<file path="src/rtl/ppm_frame_sequencer.sv">
// PPM receiver frame sequencer: oversamples ppm_in, timestamps rising edges in
// prescaled ticks, collects channel widths into a shadow bank and commits whole
// frames to an output bank read through rd_ch/rd_data with a valid/ack handshake.
// Optional signal-loss failsafe is compiled in with `define PPM_FAILSAFE_EN.
module ppm_frame_sequencer #(
  parameter int CLK_DIV   = 15,     // clk cycles per measurement tick (>= 1)
  parameter int MAX_CH    = 8,      // maximum channels per frame (1..15)
  parameter int MIN_CH    = 4,      // minimum channels for a frame to commit
  parameter int MIN_PULSE = 500,    // shortest legal channel interval, ticks
  parameter int SYNC_MIN  = 3000,   // interval >= this is a sync gap, ticks
  parameter int TIMEOUT   = 20000   // ticks without a rise before failsafe
) (
  input  logic        clk,
  input  logic        reset,
  input  logic        ppm_in,
  input  logic [3:0]  rd_ch,
  output logic [15:0] rd_data,
  output logic [3:0]  ch_count,
  output logic        frame_valid,
  input  logic        frame_ack,
  output logic        sync_pulse,
  output logic        overrun,
  output logic        failsafe
);

  // Parameters narrowed to the widths of the signals they are compared with.
  localparam logic [15:0] DIV_LAST    = 16'(CLK_DIV - 1);
  localparam logic [3:0]  MAX_CH_L    = 4'(MAX_CH);
  localparam logic [3:0]  MIN_CH_L    = 4'(MIN_CH);
  localparam logic [15:0] MIN_PULSE_L = 16'(MIN_PULSE);
  localparam logic [15:0] SYNC_MIN_L  = 16'(SYNC_MIN);
  localparam logic [15:0] TIMEOUT_L   = 16'(TIMEOUT);

  typedef enum logic [1:0] {
    HUNT    = 2'd0,
    CAPTURE = 2'd1,
    COMMIT  = 2'd2
  } state_t;

  state_t      state;
  logic [3:0]  ch_idx;

  logic        sync1;
  logic        sync2;
  logic        sync_d;
  logic        rise;

  logic [15:0] pre_cnt;
  logic        tick;
  logic [15:0] width;
  logic        timeout;

  // Banks are sized for the largest legal MAX_CH; entries at or above MAX_CH
  // are never written and are masked on the read side.
  logic [15:0] shadow [16];
  logic [15:0] bank   [16];

  // Two-flop synchroniser plus a delayed copy for rising-edge detection.
  always_ff @(posedge clk or posedge reset) begin
    if (reset) begin
      sync1  <= 1'b0;
      sync2  <= 1'b0;
      sync_d <= 1'b0;
    end else begin
      sync1  <= ppm_in;
      sync2  <= sync1;
      sync_d <= sync2;
    end
  end

  assign rise = sync2 & ~sync_d;
  assign tick = (pre_cnt == DIV_LAST);

  // Tick prescaler; re-phased on every rise so W counts whole ticks since it.
  always_ff @(posedge clk or posedge reset) begin
    if (reset) begin
      pre_cnt <= 16'd0;
    end else if (rise || tick) begin
      pre_cnt <= 16'd0;
    end else begin
      pre_cnt <= pre_cnt + 16'd1;
    end
  end

  // Interval counter: holds W during the rise cycle, then restarts; saturates.
  always_ff @(posedge clk or posedge reset) begin
    if (reset) begin
      width <= 16'd0;
    end else if (rise) begin
      width <= 16'd0;
    end else if (tick && (width != 16'hFFFF)) begin
      width <= width + 16'd1;
    end
  end

`ifdef PPM_FAILSAFE_EN
  // Fires once, on the tick that carries the counter up to TIMEOUT.
  assign timeout = tick & ~rise & (width == (TIMEOUT_L - 16'd1));
`else
  logic unused_timeout;
  assign timeout        = 1'b0;
  assign unused_timeout = ^TIMEOUT_L;
`endif

  // Frame state machine with registered bank, handshake and status outputs.
  always_ff @(posedge clk or posedge reset) begin
    if (reset) begin
      state       <= HUNT;
      ch_idx      <= 4'd0;
      shadow      <= '{default: 16'd0};
      bank        <= '{default: 16'd0};
      ch_count    <= 4'd0;
      frame_valid <= 1'b0;
      sync_pulse  <= 1'b0;
      overrun     <= 1'b0;
      failsafe    <= 1'b0;
    end else begin
      sync_pulse <= 1'b0;
      // Consumer ack drops valid; a commit in the same cycle overrides below.
      if (frame_ack) begin
        frame_valid <= 1'b0;
      end

      case (state)
        HUNT: begin
          if (rise && (width >= SYNC_MIN_L)) begin
            state  <= CAPTURE;
            ch_idx <= 4'd0;
          end
        end

        CAPTURE: begin
          if (rise) begin
            if (width >= SYNC_MIN_L) begin
              // Sync closes the frame; too few channels restarts silently.
              if (ch_idx >= MIN_CH_L) begin
                state <= COMMIT;
              end else begin
                ch_idx <= 4'd0;
              end
            end else if ((width < MIN_PULSE_L) || (ch_idx == MAX_CH_L)) begin
              // Runt pulse or too many channels: frame is corrupt.
              state  <= HUNT;
              ch_idx <= 4'd0;
            end else begin
              shadow[ch_idx] <= width;
              ch_idx         <= ch_idx + 4'd1;
            end
          end
        end

        COMMIT: begin
          bank        <= shadow;
          ch_count    <= ch_idx;
          sync_pulse  <= 1'b1;
          frame_valid <= 1'b1;
          failsafe    <= 1'b0;
          if (frame_valid && !frame_ack) begin
            overrun <= 1'b1;
          end
          ch_idx <= 4'd0;
          state  <= CAPTURE;
        end

        default: begin
          state  <= HUNT;
          ch_idx <= 4'd0;
        end
      endcase

      // Signal loss drops the pending frame but keeps the bank readable.
      if (timeout) begin
        failsafe    <= 1'b1;
        frame_valid <= 1'b0;
        state       <= HUNT;
        ch_idx      <= 4'd0;
      end
    end
  end

  // Output bank read port; out-of-range or uncommitted channels read as 0.
  always_comb begin
    rd_data = 16'd0;
    if ((rd_ch < MAX_CH_L) && (rd_ch < ch_count)) begin
      rd_data = bank[rd_ch];
    end
  end

endmodule

</file>
<file path="config.mk">
export PLATFORM = ihp-sg13g2
export DESIGN_NAME = ppm_frame_sequencer
export DESIGN_NICKNAME = d
export VERILOG_FILES = /design/src/rtl/ppm_frame_sequencer.sv
export SDC_FILE = /design/constraint.sdc
export NUM_CORES = 1
export LEC_CHECK = 0
export ABC_AREA = 1
export BUFFER_PORTS_ARGS = -buffer_cell sg13g2_buf_2
export CAP_MARGIN = 10
export CORE_ASPECT_RATIO = 2
export CORE_MARGIN = 25
export CORE_UTILIZATION = 41
export CTS_BUF_LIST = sg13g2_buf_8
export CTS_CLUSTER_DIAMETER = 80
export DETAILED_ROUTE_END_ITERATION = 10
export PLACE_DENSITY = 0.72
export SYNTH_ARGS = -nofsm -noshare
export SYNTH_HDL_FRONTEND = slang
export SYNTH_SLANG_ARGS = --single-unit
</file>
<file path="constraint.sdc">
create_clock -name clk -period 10.63 [get_ports clk]
set_input_delay 2.126 -clock clk [delete_from_list [all_inputs] [get_ports clk]]
set_output_delay 2.126 -clock clk [all_outputs]
set_load 0.02 [all_outputs]
</file>
==> results of run 1 <==
## critical path, stage by stage
cell	delay (ns)
buf_2	0.06
inv_1	0.11
buf_1	0.18
buf_1	0.19
buf_1	0.19
buf_1	0.18
a21oi_1	0.10
o21ai_1	0.05
a21o_1	0.12
a21oi_1	0.08
buf_2	0.13
## metrics by stage
stage | power [W] | hold WS (ns)
4_1_cts | 0.00223 | 0.194
3_5_place_dp | 0.00163 | 0.184
2_1_floorplan | 0.00163 | 0.184
5_1_grt | 0.00228 | 0.206
6_report | 0.00223 | 0.194
3_3_place_gp | 0.00163 | 0.185
## per-layer routing
layer	global-route usage	vias up
Metal1	-	4952
Metal2	0.195	4722
Metal3	0.0854	280
Metal4	0.00719	0
Metal5	0	-
## flip-flops by register name, indices dropped and copies added (netlist names)
register,flops
pre_cnt,16
bank,128
sync1,1
sync_pulse,1
frame_valid,1
ch_count,4
state,2
overrun,1
ch_idx,4
sync2,1
width,16
sync_d,1
shadow,128
## cells by family after synthesis
kind of cell,after synthesis
compound gates,385
xor+xnor,3
buf+inv,220
flops,304
mux,54
other cells,1
simple gates,363
## final timing paths
| check | depth (start not counted) | slack (ns) | startpoint | end |
|---|---|---|---|---|
| max | 11 | 4.97 | rd_ch[0] | rd_data[14] |
| min | 0 | 0.19 | sync1 | sync2 |
| max reg2reg | 11 | 8.35 | state[1] | bank[173] |
| min reg2reg | 0 | 0.19 | sync1 | sync2 |
| max in group asynchronous | 10 | 6.49 | reset | shadow[189] |
| min in group asynchronous | 2 | 2.18 | reset | pre_cnt[12] |
## area by class of cell
class,instances,area share
timing repair buffer,193,0.0565
inverter,132,0.0280
tie,1,0.000282
clock buffer,49,0.0449
multi-input combinational,805,0.292
sequential,304,0.578
## cells in the final DEF, fill, tap and decap left out, types with 25 or more instances in the layout
cell / instances
dfrbpq_1: 304
o21ai_1: 245
nand2_1: 194
buf_1: 163
inv_1: 131
a21oi_1: 102
nor2_1: 70
mux2_1: 54
buf_8: 49
a21o_1: 35
buf_2: 30
nor2b_1: 25
## power groups by stage
stage | Combinational [W] | Clock [W] | Sequential (W)
6_report | 0.0000575 | 0.000618 | 0.00156
5_1_grt | 0.0000633 | 0.000655 | 0.00156
4_1_cts | 0.0000572 | 0.000619 | 0.00156
3_5_place_dp | 0.0000570 | 0 | 0.00157
3_3_place_gp | 0.0000551 | 0 | 0.00157
2_1_floorplan | 0.0000380 | 0 | 0.00160
==> qor.yml, run 1 <==
internal_power_w: 0.00191
gp_congestion: 0.496
syn_to_final_growth_pct: 7.86
wl_metal2_mm: 25.9
crit_arrival_ns: 3.53
drc: 0
clock_skew_ns: 0.0117
p_switching_w: 0.000322
synth_fp_nets: 1338
fin_crit_sh: 0.532
muxShareOfSynthArea: 0.0410
ys_warn_count: 1
layoutNonFillerInstCount: 1484
grt_usage: 0.0688
ant_nets: 0
synthFlopType: "dfrbpq_1"
drive_gt1_frac: 0.0627
tapCellCount: 0
worstMarginPinSlew_ns: 0.453
ios: 32
path_class: "input pin to output pin"
routed.top_layer: "Metal4"
grt_pass1_wl_mm: 67.9
final_nets: 1492
synth_seq_cells: 304
post-route-util: 0.451
ctsHtreeMaxLevel: 3
p_seq_frac: 0.698
synth_area_leader_cell: "dfrbpq_1"
synth-seq-area-share: 0.624
start_util: 0.418
portBuffers: 30
multiInputGateArea_um2: 7520
synth_compound_area_frac: 0.152
chipHeight_um: 391
p_per_area_nw_per_um2: 86.8
synth_cell_types: 30
first_pass_iters: 5
max_freq_mhz: 177
crit_fanout: 8
first_iter_violations: 664
end_kind: "output pin"
diodes: 0
syn_area_um2: 23900
clock_path_buffers: 3
cts_tree: "done"
cts_root_buf: "buf_8"
hp-class: "flop to flop"
rsz0062_at_grt: "no"
setup_viol: 0
p_clk_frac: 0.277
rows: 89
yosys.cell_count.top_type: "dfrbpq_1"
place_area_um2: 24600
ir_drop_uv: 825
antenna_found_initial: 0
final-hold-violation-count: 0
dieWidth_um: 221
routedWlPerCell_um: 30.2
clkLatencyLatePin_ns: 0.30
synthCells: 1330
synthTopCellsByArea: "dfrbpq_1 62%, o21ai_1 9.3%, nand2_1 5.9%"
dieArea_um2: 86300
finalCriticalPeriod_ns: 5.66
drv_slew: 0
grt.overflow.total: 0
switching_share: 0.144
avgSynthCellArea_um2: 18.0
required_ns: 8.50
fin_area_um2: 25800
ys_top_cells_by_count: "304 x dfrbpq_1, 245 x o21ai_1, 194 x nand2_1"
tns_ns: 0
cts_made_buffers: 47
nFillCells: 3330
yosys.area.top_type_share: 0.624
drt_wl_total_mm: 44.8
wl_metal3_mm: 16.1
cts_resized: 0
status: "completed"
synthSimpleGateAreaFrac: 0.120
relSlewSlack: 0.819
comb_power_share: 0.026
place_ws_ns: 4.99
numClockSinks: 304
wl_metal4_mm: 2.77
drv_fanout: 0
viasPerCell: 6.71
via_count: 9954
dp.cells: 1435
layout_setup_ws_ns: 4.97
regArea_um2: 14900
p_leak_nw: 2080
path_clk_slew_ns: 0.03
postCtsHoldBufs: 0
cp-start-kind: "input pin"
synth_comb_area_leader: "compound AO/OA/AOI/OAI gates"
grt_max_degree: 9
core_um2: 57200
yosys.area_share.xor_xnor: 0.00182
hpwlAfterDp_mm: 35.1
grt_pass1_vias: 9545
cts_setup_buffers: 0
max_cap_viol_count: 0
Power figures use the tool's default switching activity.
==> inputs of run 2 (changes only) <==
--- a/config.mk
+++ b/config.mk
@@ -14,7 +14,7 @@
 export CTS_BUF_LIST = sg13g2_buf_8
 export CTS_CLUSTER_DIAMETER = 80
 export DETAILED_ROUTE_END_ITERATION = 10
-export PLACE_DENSITY = 0.72
+export PLACE_DENSITY = 0.74
 export SYNTH_ARGS = -nofsm -noshare
 export SYNTH_HDL_FRONTEND = slang
 export SYNTH_SLANG_ARGS = --single-unit
==> constraint.sdc (replaced) <==
create_clock -name clk -period 4.8 [get_ports clk]
set_input_delay 0.96 -clock clk [delete_from_list [all_inputs] [get_ports clk]]
set_output_delay 0.96 -clock clk [all_outputs]
set_load 0.02 [all_outputs]
==> qor.yml, run 2 (synthesis results as in run 1) <==
cpPeakStageDelay_ns: 0.21
viasPerCell: 6.71
drt_wl_total_mm: 44.5
clock_skew_ns: 0.00651
first_iter_violations: 703
ir_drop_uv: 3920
syn_to_final_growth_pct: 8.01
drv_fanout: 0
grt.overflow.total: 0
ctsHtreeMaxLevel: 3
start_util: 0.418
drc: 0
rows: 89
rsz0062_at_grt: "no"
core_um2: 57200
tapCellCount: 0
nFillCells: 3310
cts_resized: 0
worst_path_most_repeated_cell: "buf_1"
chipHeight_um: 391
end_kind: "output pin"
max_cap_viol_count: 0
p_leak_nw: 2090
cp-start-kind: "input pin"
hpwlAfterDp_mm: 34.4
dieArea_um2: 86300
grt_usage: 0.0689
antenna_found_initial: 0
cts_root_buf: "buf_8"
setup_viol: 0
final_nets: 1493
path_cells: "buf_2 -> buf_1 -> buf_1 -> buf_1 -> buf_1 -> buf_1 -> a21oi_1 -> o21ai_1 -> a21o_1 -> a21oi_1 -> buf_2"
grt_pass1_wl_mm: 68.4
grt_pass1_vias: 9615
status: "completed"
final-hold-violation-count: 0
numClockSinks: 304
layout_setup_ws_ns: 1.35
grt_max_degree: 9
final_common_cell: "dfrbpq_1"
gp_congestion: 0.499
cts_setup_buffers: 0
cts_tree: "done"
crit_fanout: 8
place_ws_ns: 1.38
max_freq_mhz: 290
fin_crit_sh: 0.719
finalCriticalPeriod_ns: 3.45
clock_path_buffers: 3
drv_slew: 0
via_count: 9964
routedWlPerCell_um: 30.0
ios: 32
dieWidth_um: 221
required_ns: 3.84
drive_gt1_frac: 0.0646
top_regs: "bank x128, shadow x128"
first_pass_iters: 5
portBuffers: 30
post-route-util: 0.451
p_per_area_nw_per_um2: 193
postCtsHoldBufs: 0
worstMarginPinSlew_ns: 0.442
tns_ns: 0
cts_made_buffers: 48
hp-class: "flop to flop"
final_cell_mix: "304 x dfrbpq_1, 245 x o21ai_1, 194 x nand2_1, 163 x buf_1, 130 x inv_1"
ant_nets: 0
relSlewSlack: 0.824
clkLatencyLatePin_ns: 0.29
path_class: "input pin to output pin"
crit_arrival_ns: 2.49
path_clk_slew_ns: 0.03
slowest_stage: "buf_1"
diodes: 0
run 2: stage by stage:
stage	power [W]	instance area [um^2]	hold slack (ns)	instances
after CTS	0.00498	25800	0.195	1486
final	0.00497	25800	0.193	1486
after global routing	0.00508	25800	0.198	1486
after floorplan	0.00359	23900	0.184	1330
after detailed placement	0.00362	24600	0.186	1435
after global placement	0.00361	24600	0.185	1435
run 2: area by class of cell:
cell class                      instances  area, um^2  share of cell area
Multi-Input combinational cell        805        7520               0.292
Clock inverter                          1        10.9            0.000422
Tie cell                                1        7.26            0.000281
Clock buffer                           50        1180              0.0457
Timing Repair Buffer                  193        1460              0.0564
Inverter                              132         722              0.0280
Sequential cell                       304       14900               0.577
run 2: critical path, delay by kind of cell:
kind / cells / cell delay (ns)
buf+inv: 7 / 1.15
compound gates: 4 / 0.38
run 2: where the power goes:
part / switching (W) / total (W) / internal [W]
sequential: 0.00000762 / 0.00345 / 0.00344
clock: 0.000613 / 0.00138 / 0.000770
combinational: 0.0000948 / 0.000129 / 0.0000341
run 2: worst paths after layout:
kind                       slack [ns]  depth (start not counted)           to      from
min reg2reg                      0.19                          0        sync2     sync1
max in group asynchronous        2.59                          7    bank[157]     reset
max reg2reg                      2.47                         11  shadow[192]  width[2]
min in group asynchronous        0.96                          2     width[3]     reset
min                              0.19                          0        sync2     sync1
max                              1.35                         11   rd_data[5]  rd_ch[0]
run 2: layer usage:
metal   wire length [um]  track usage  vias up
Metal1                 -            -     4950
Metal2             25000        0.192     4679
Metal4              3740       0.0128        2
Metal5                18            0        -
Metal3             15700       0.0835      333
==> inputs of run 3 (changes only) <==
--- a/config.mk
+++ b/config.mk
@@ -14,7 +14,7 @@
 export CTS_BUF_LIST = sg13g2_buf_8
 export CTS_CLUSTER_DIAMETER = 80
 export DETAILED_ROUTE_END_ITERATION = 10
-export PLACE_DENSITY = 0.74
+export PLACE_DENSITY = 0.72
 export SYNTH_ARGS = -nofsm -noshare
 export SYNTH_HDL_FRONTEND = slang
 export SYNTH_SLANG_ARGS = --single-unit
==> constraint.sdc (replaced) <==
create_clock -name clk -period 3.5 [get_ports clk]
set_input_delay 0.7 -clock clk [delete_from_list [all_inputs] [get_ports clk]]
set_output_delay 0.7 -clock clk [all_outputs]
set_load 0.02 [all_outputs]
==> qor.yml, run 3 (synthesis results as in run 1) <==
rsz0062_at_grt: "no"
max_cap_viol_count: 0
first_pass_iters: 5
chipHeight_um: 391
crit_fanout: 8
final_common_cell: "dfrbpq_1"
numClockSinks: 304
min_from: "sync2"
cp.depth: 11
first_iter_violations: 746
drive_gt1_frac: 0.0659
r2r_slack_ns: 1.27
fin_area_um2: 25800
timing.rr.end: "shadow[205]"
dieWidth_um: 221
fin_crit_sh: 0.822
viasPerCell: 6.64
min_to: "sync_d"
ctsHtreeMaxLevel: 3
hpwlAfterDp_mm: 34.3
portBuffers: 30
cts_made_buffers: 48
cpPeakStageDelay_ns: 0.20
end_kind: "output pin"
place_ws_ns: 0.657
antenna_found_initial: 0
path_class: "input pin to output pin"
crit_arrival_ns: 2.18
dp.cells: 1435
ff2ff_path_depth: 10
place_area_um2: 24600
ir_drop_uv: 10500
via_count: 9864
max_freq_mhz: 348
wl_metal3_mm: 15.4
diodes: 0
top_regs: "bank x128, shadow x128"
grt_pass1_wl_mm: 67.9
slowest_stage: "buf_1"
clkLatencyLatePin_ns: 0.29
grt_usage: 0.0682
finalCriticalPeriod_ns: 2.88
path_clk_slew_ns: 0.03
drv_fanout: 0
nFillCells: 3322
final_cell_mix: "304 x dfrbpq_1, 245 x o21ai_1, 194 x nand2_1, 161 x buf_1, 130 x inv_1"
cts_setup_buffers: 0
hold_depth: 0
rows: 89
ant_nets: 0
layoutNonFillerInstCount: 1486
routedWlPerCell_um: 29.7
setup_viol: 0
syn_to_final_growth_pct: 8.02
hp-class: "flop to flop"
p_total_w: 0.00681
clock_skew_ns: 0.0108
postCtsHoldBufs: 0
ios: 32
tns_ns: 0
clock_path_buffers: 3
cts_resized: 0
required_ns: 2.80
grt_max_degree: 9
path_cells: "buf_2 -> inv_1 -> buf_1 -> buf_1 -> buf_1 -> buf_1 -> a21oi_1 -> o21ai_1 -> a21o_1 -> a21oi_1 -> buf_2"
grt_pass1_vias: 9637
cts_tree: "done"
drt_wl_total_mm: 44.1
start_util: 0.418
status: "completed"
final-hold-violation-count: 0
p_per_area_nw_per_um2: 264
crit_buf_inv: 7
layout_setup_ws_ns: 0.623
worst_path_most_repeated_cell: "buf_1"
p_leak_nw: 2080
grt.overflow.total: 0
cp-start-kind: "input pin"
gp_congestion: 0.495
r2r-start: "width[14]"
final_nets: 1493
wl_metal4_mm: 2.53
path_delay_family: "buffers and inverters"
core_um2: 57200
drc: 0
drv_slew: 0
tapCellCount: 0
relSlewSlack: 0.810
wl_metal2_mm: 26.2
cts_root_buf: "buf_8"
dieArea_um2: 86300
worstMarginPinSlew_ns: 0.476
[run 3: changes by cell type in the layout (fill, tap and decap cells not counted)]
| cell | before | now |
|---|---|---|
| buf_1 | 163 | 161 |
| buf_2 | 30 | 32 |
[run 3: cell type report]
| type | instances | area [um^2] | area share |
|---|---|---|---|
| inverter | 132 | 722 | 0.0280 |
| clock buffer | 50 | 1180 | 0.0457 |
| timing repair buffer | 193 | 1460 | 0.0566 |
| multi-input combinational | 805 | 7520 | 0.292 |
| tie | 1 | 7.26 | 0.000281 |
| sequential | 304 | 14900 | 0.577 |
| clock inverter | 1 | 10.9 | 0.000422 |
[run 3: per-layer routing]
| metal | GRT usage | vias up |
|---|---|---|
| Metal5 | 0 | - |
| Metal4 | 0.00422 | 2 |
| Metal3 | 0.0819 | 322 |
| Metal2 | 0.199 | 4577 |
| Metal1 | - | 4963 |
[run 3: report_power, final]
group / internal [W] / switching [W]
Sequential: 0.00472 / 0.0000100
Combinational: 0.0000469 / 0.000127
Clock: 0.00106 / 0.000844
Total: 0.00583 / 0.000981
[run 3: worst max path at each step]
stage	from	endpoint	slack (ns)
floorplan	reset	bank[128]	0.003
global placement	rd_ch[0]	rd_data[1]	0.69
detailed placement	rd_ch[0]	rd_data[1]	0.66
CTS	rd_ch[0]	rd_data[1]	0.64
global route	rd_ch[0]	rd_data[1]	0.47
finish	rd_ch[0]	rd_data[1]	0.62
[run 3: stage by stage]
| step | utilization | hold WS (ns) |
|---|---|---|
| after detailed placement | 0.430 | 0.197 |
| final | 0.451 | 0.206 |
| after CTS | 0.451 | 0.203 |
| after floorplan | - | 0.184 |
| after global routing | 0.451 | 0.210 |
| after global placement | 0.430 | 0.194 |
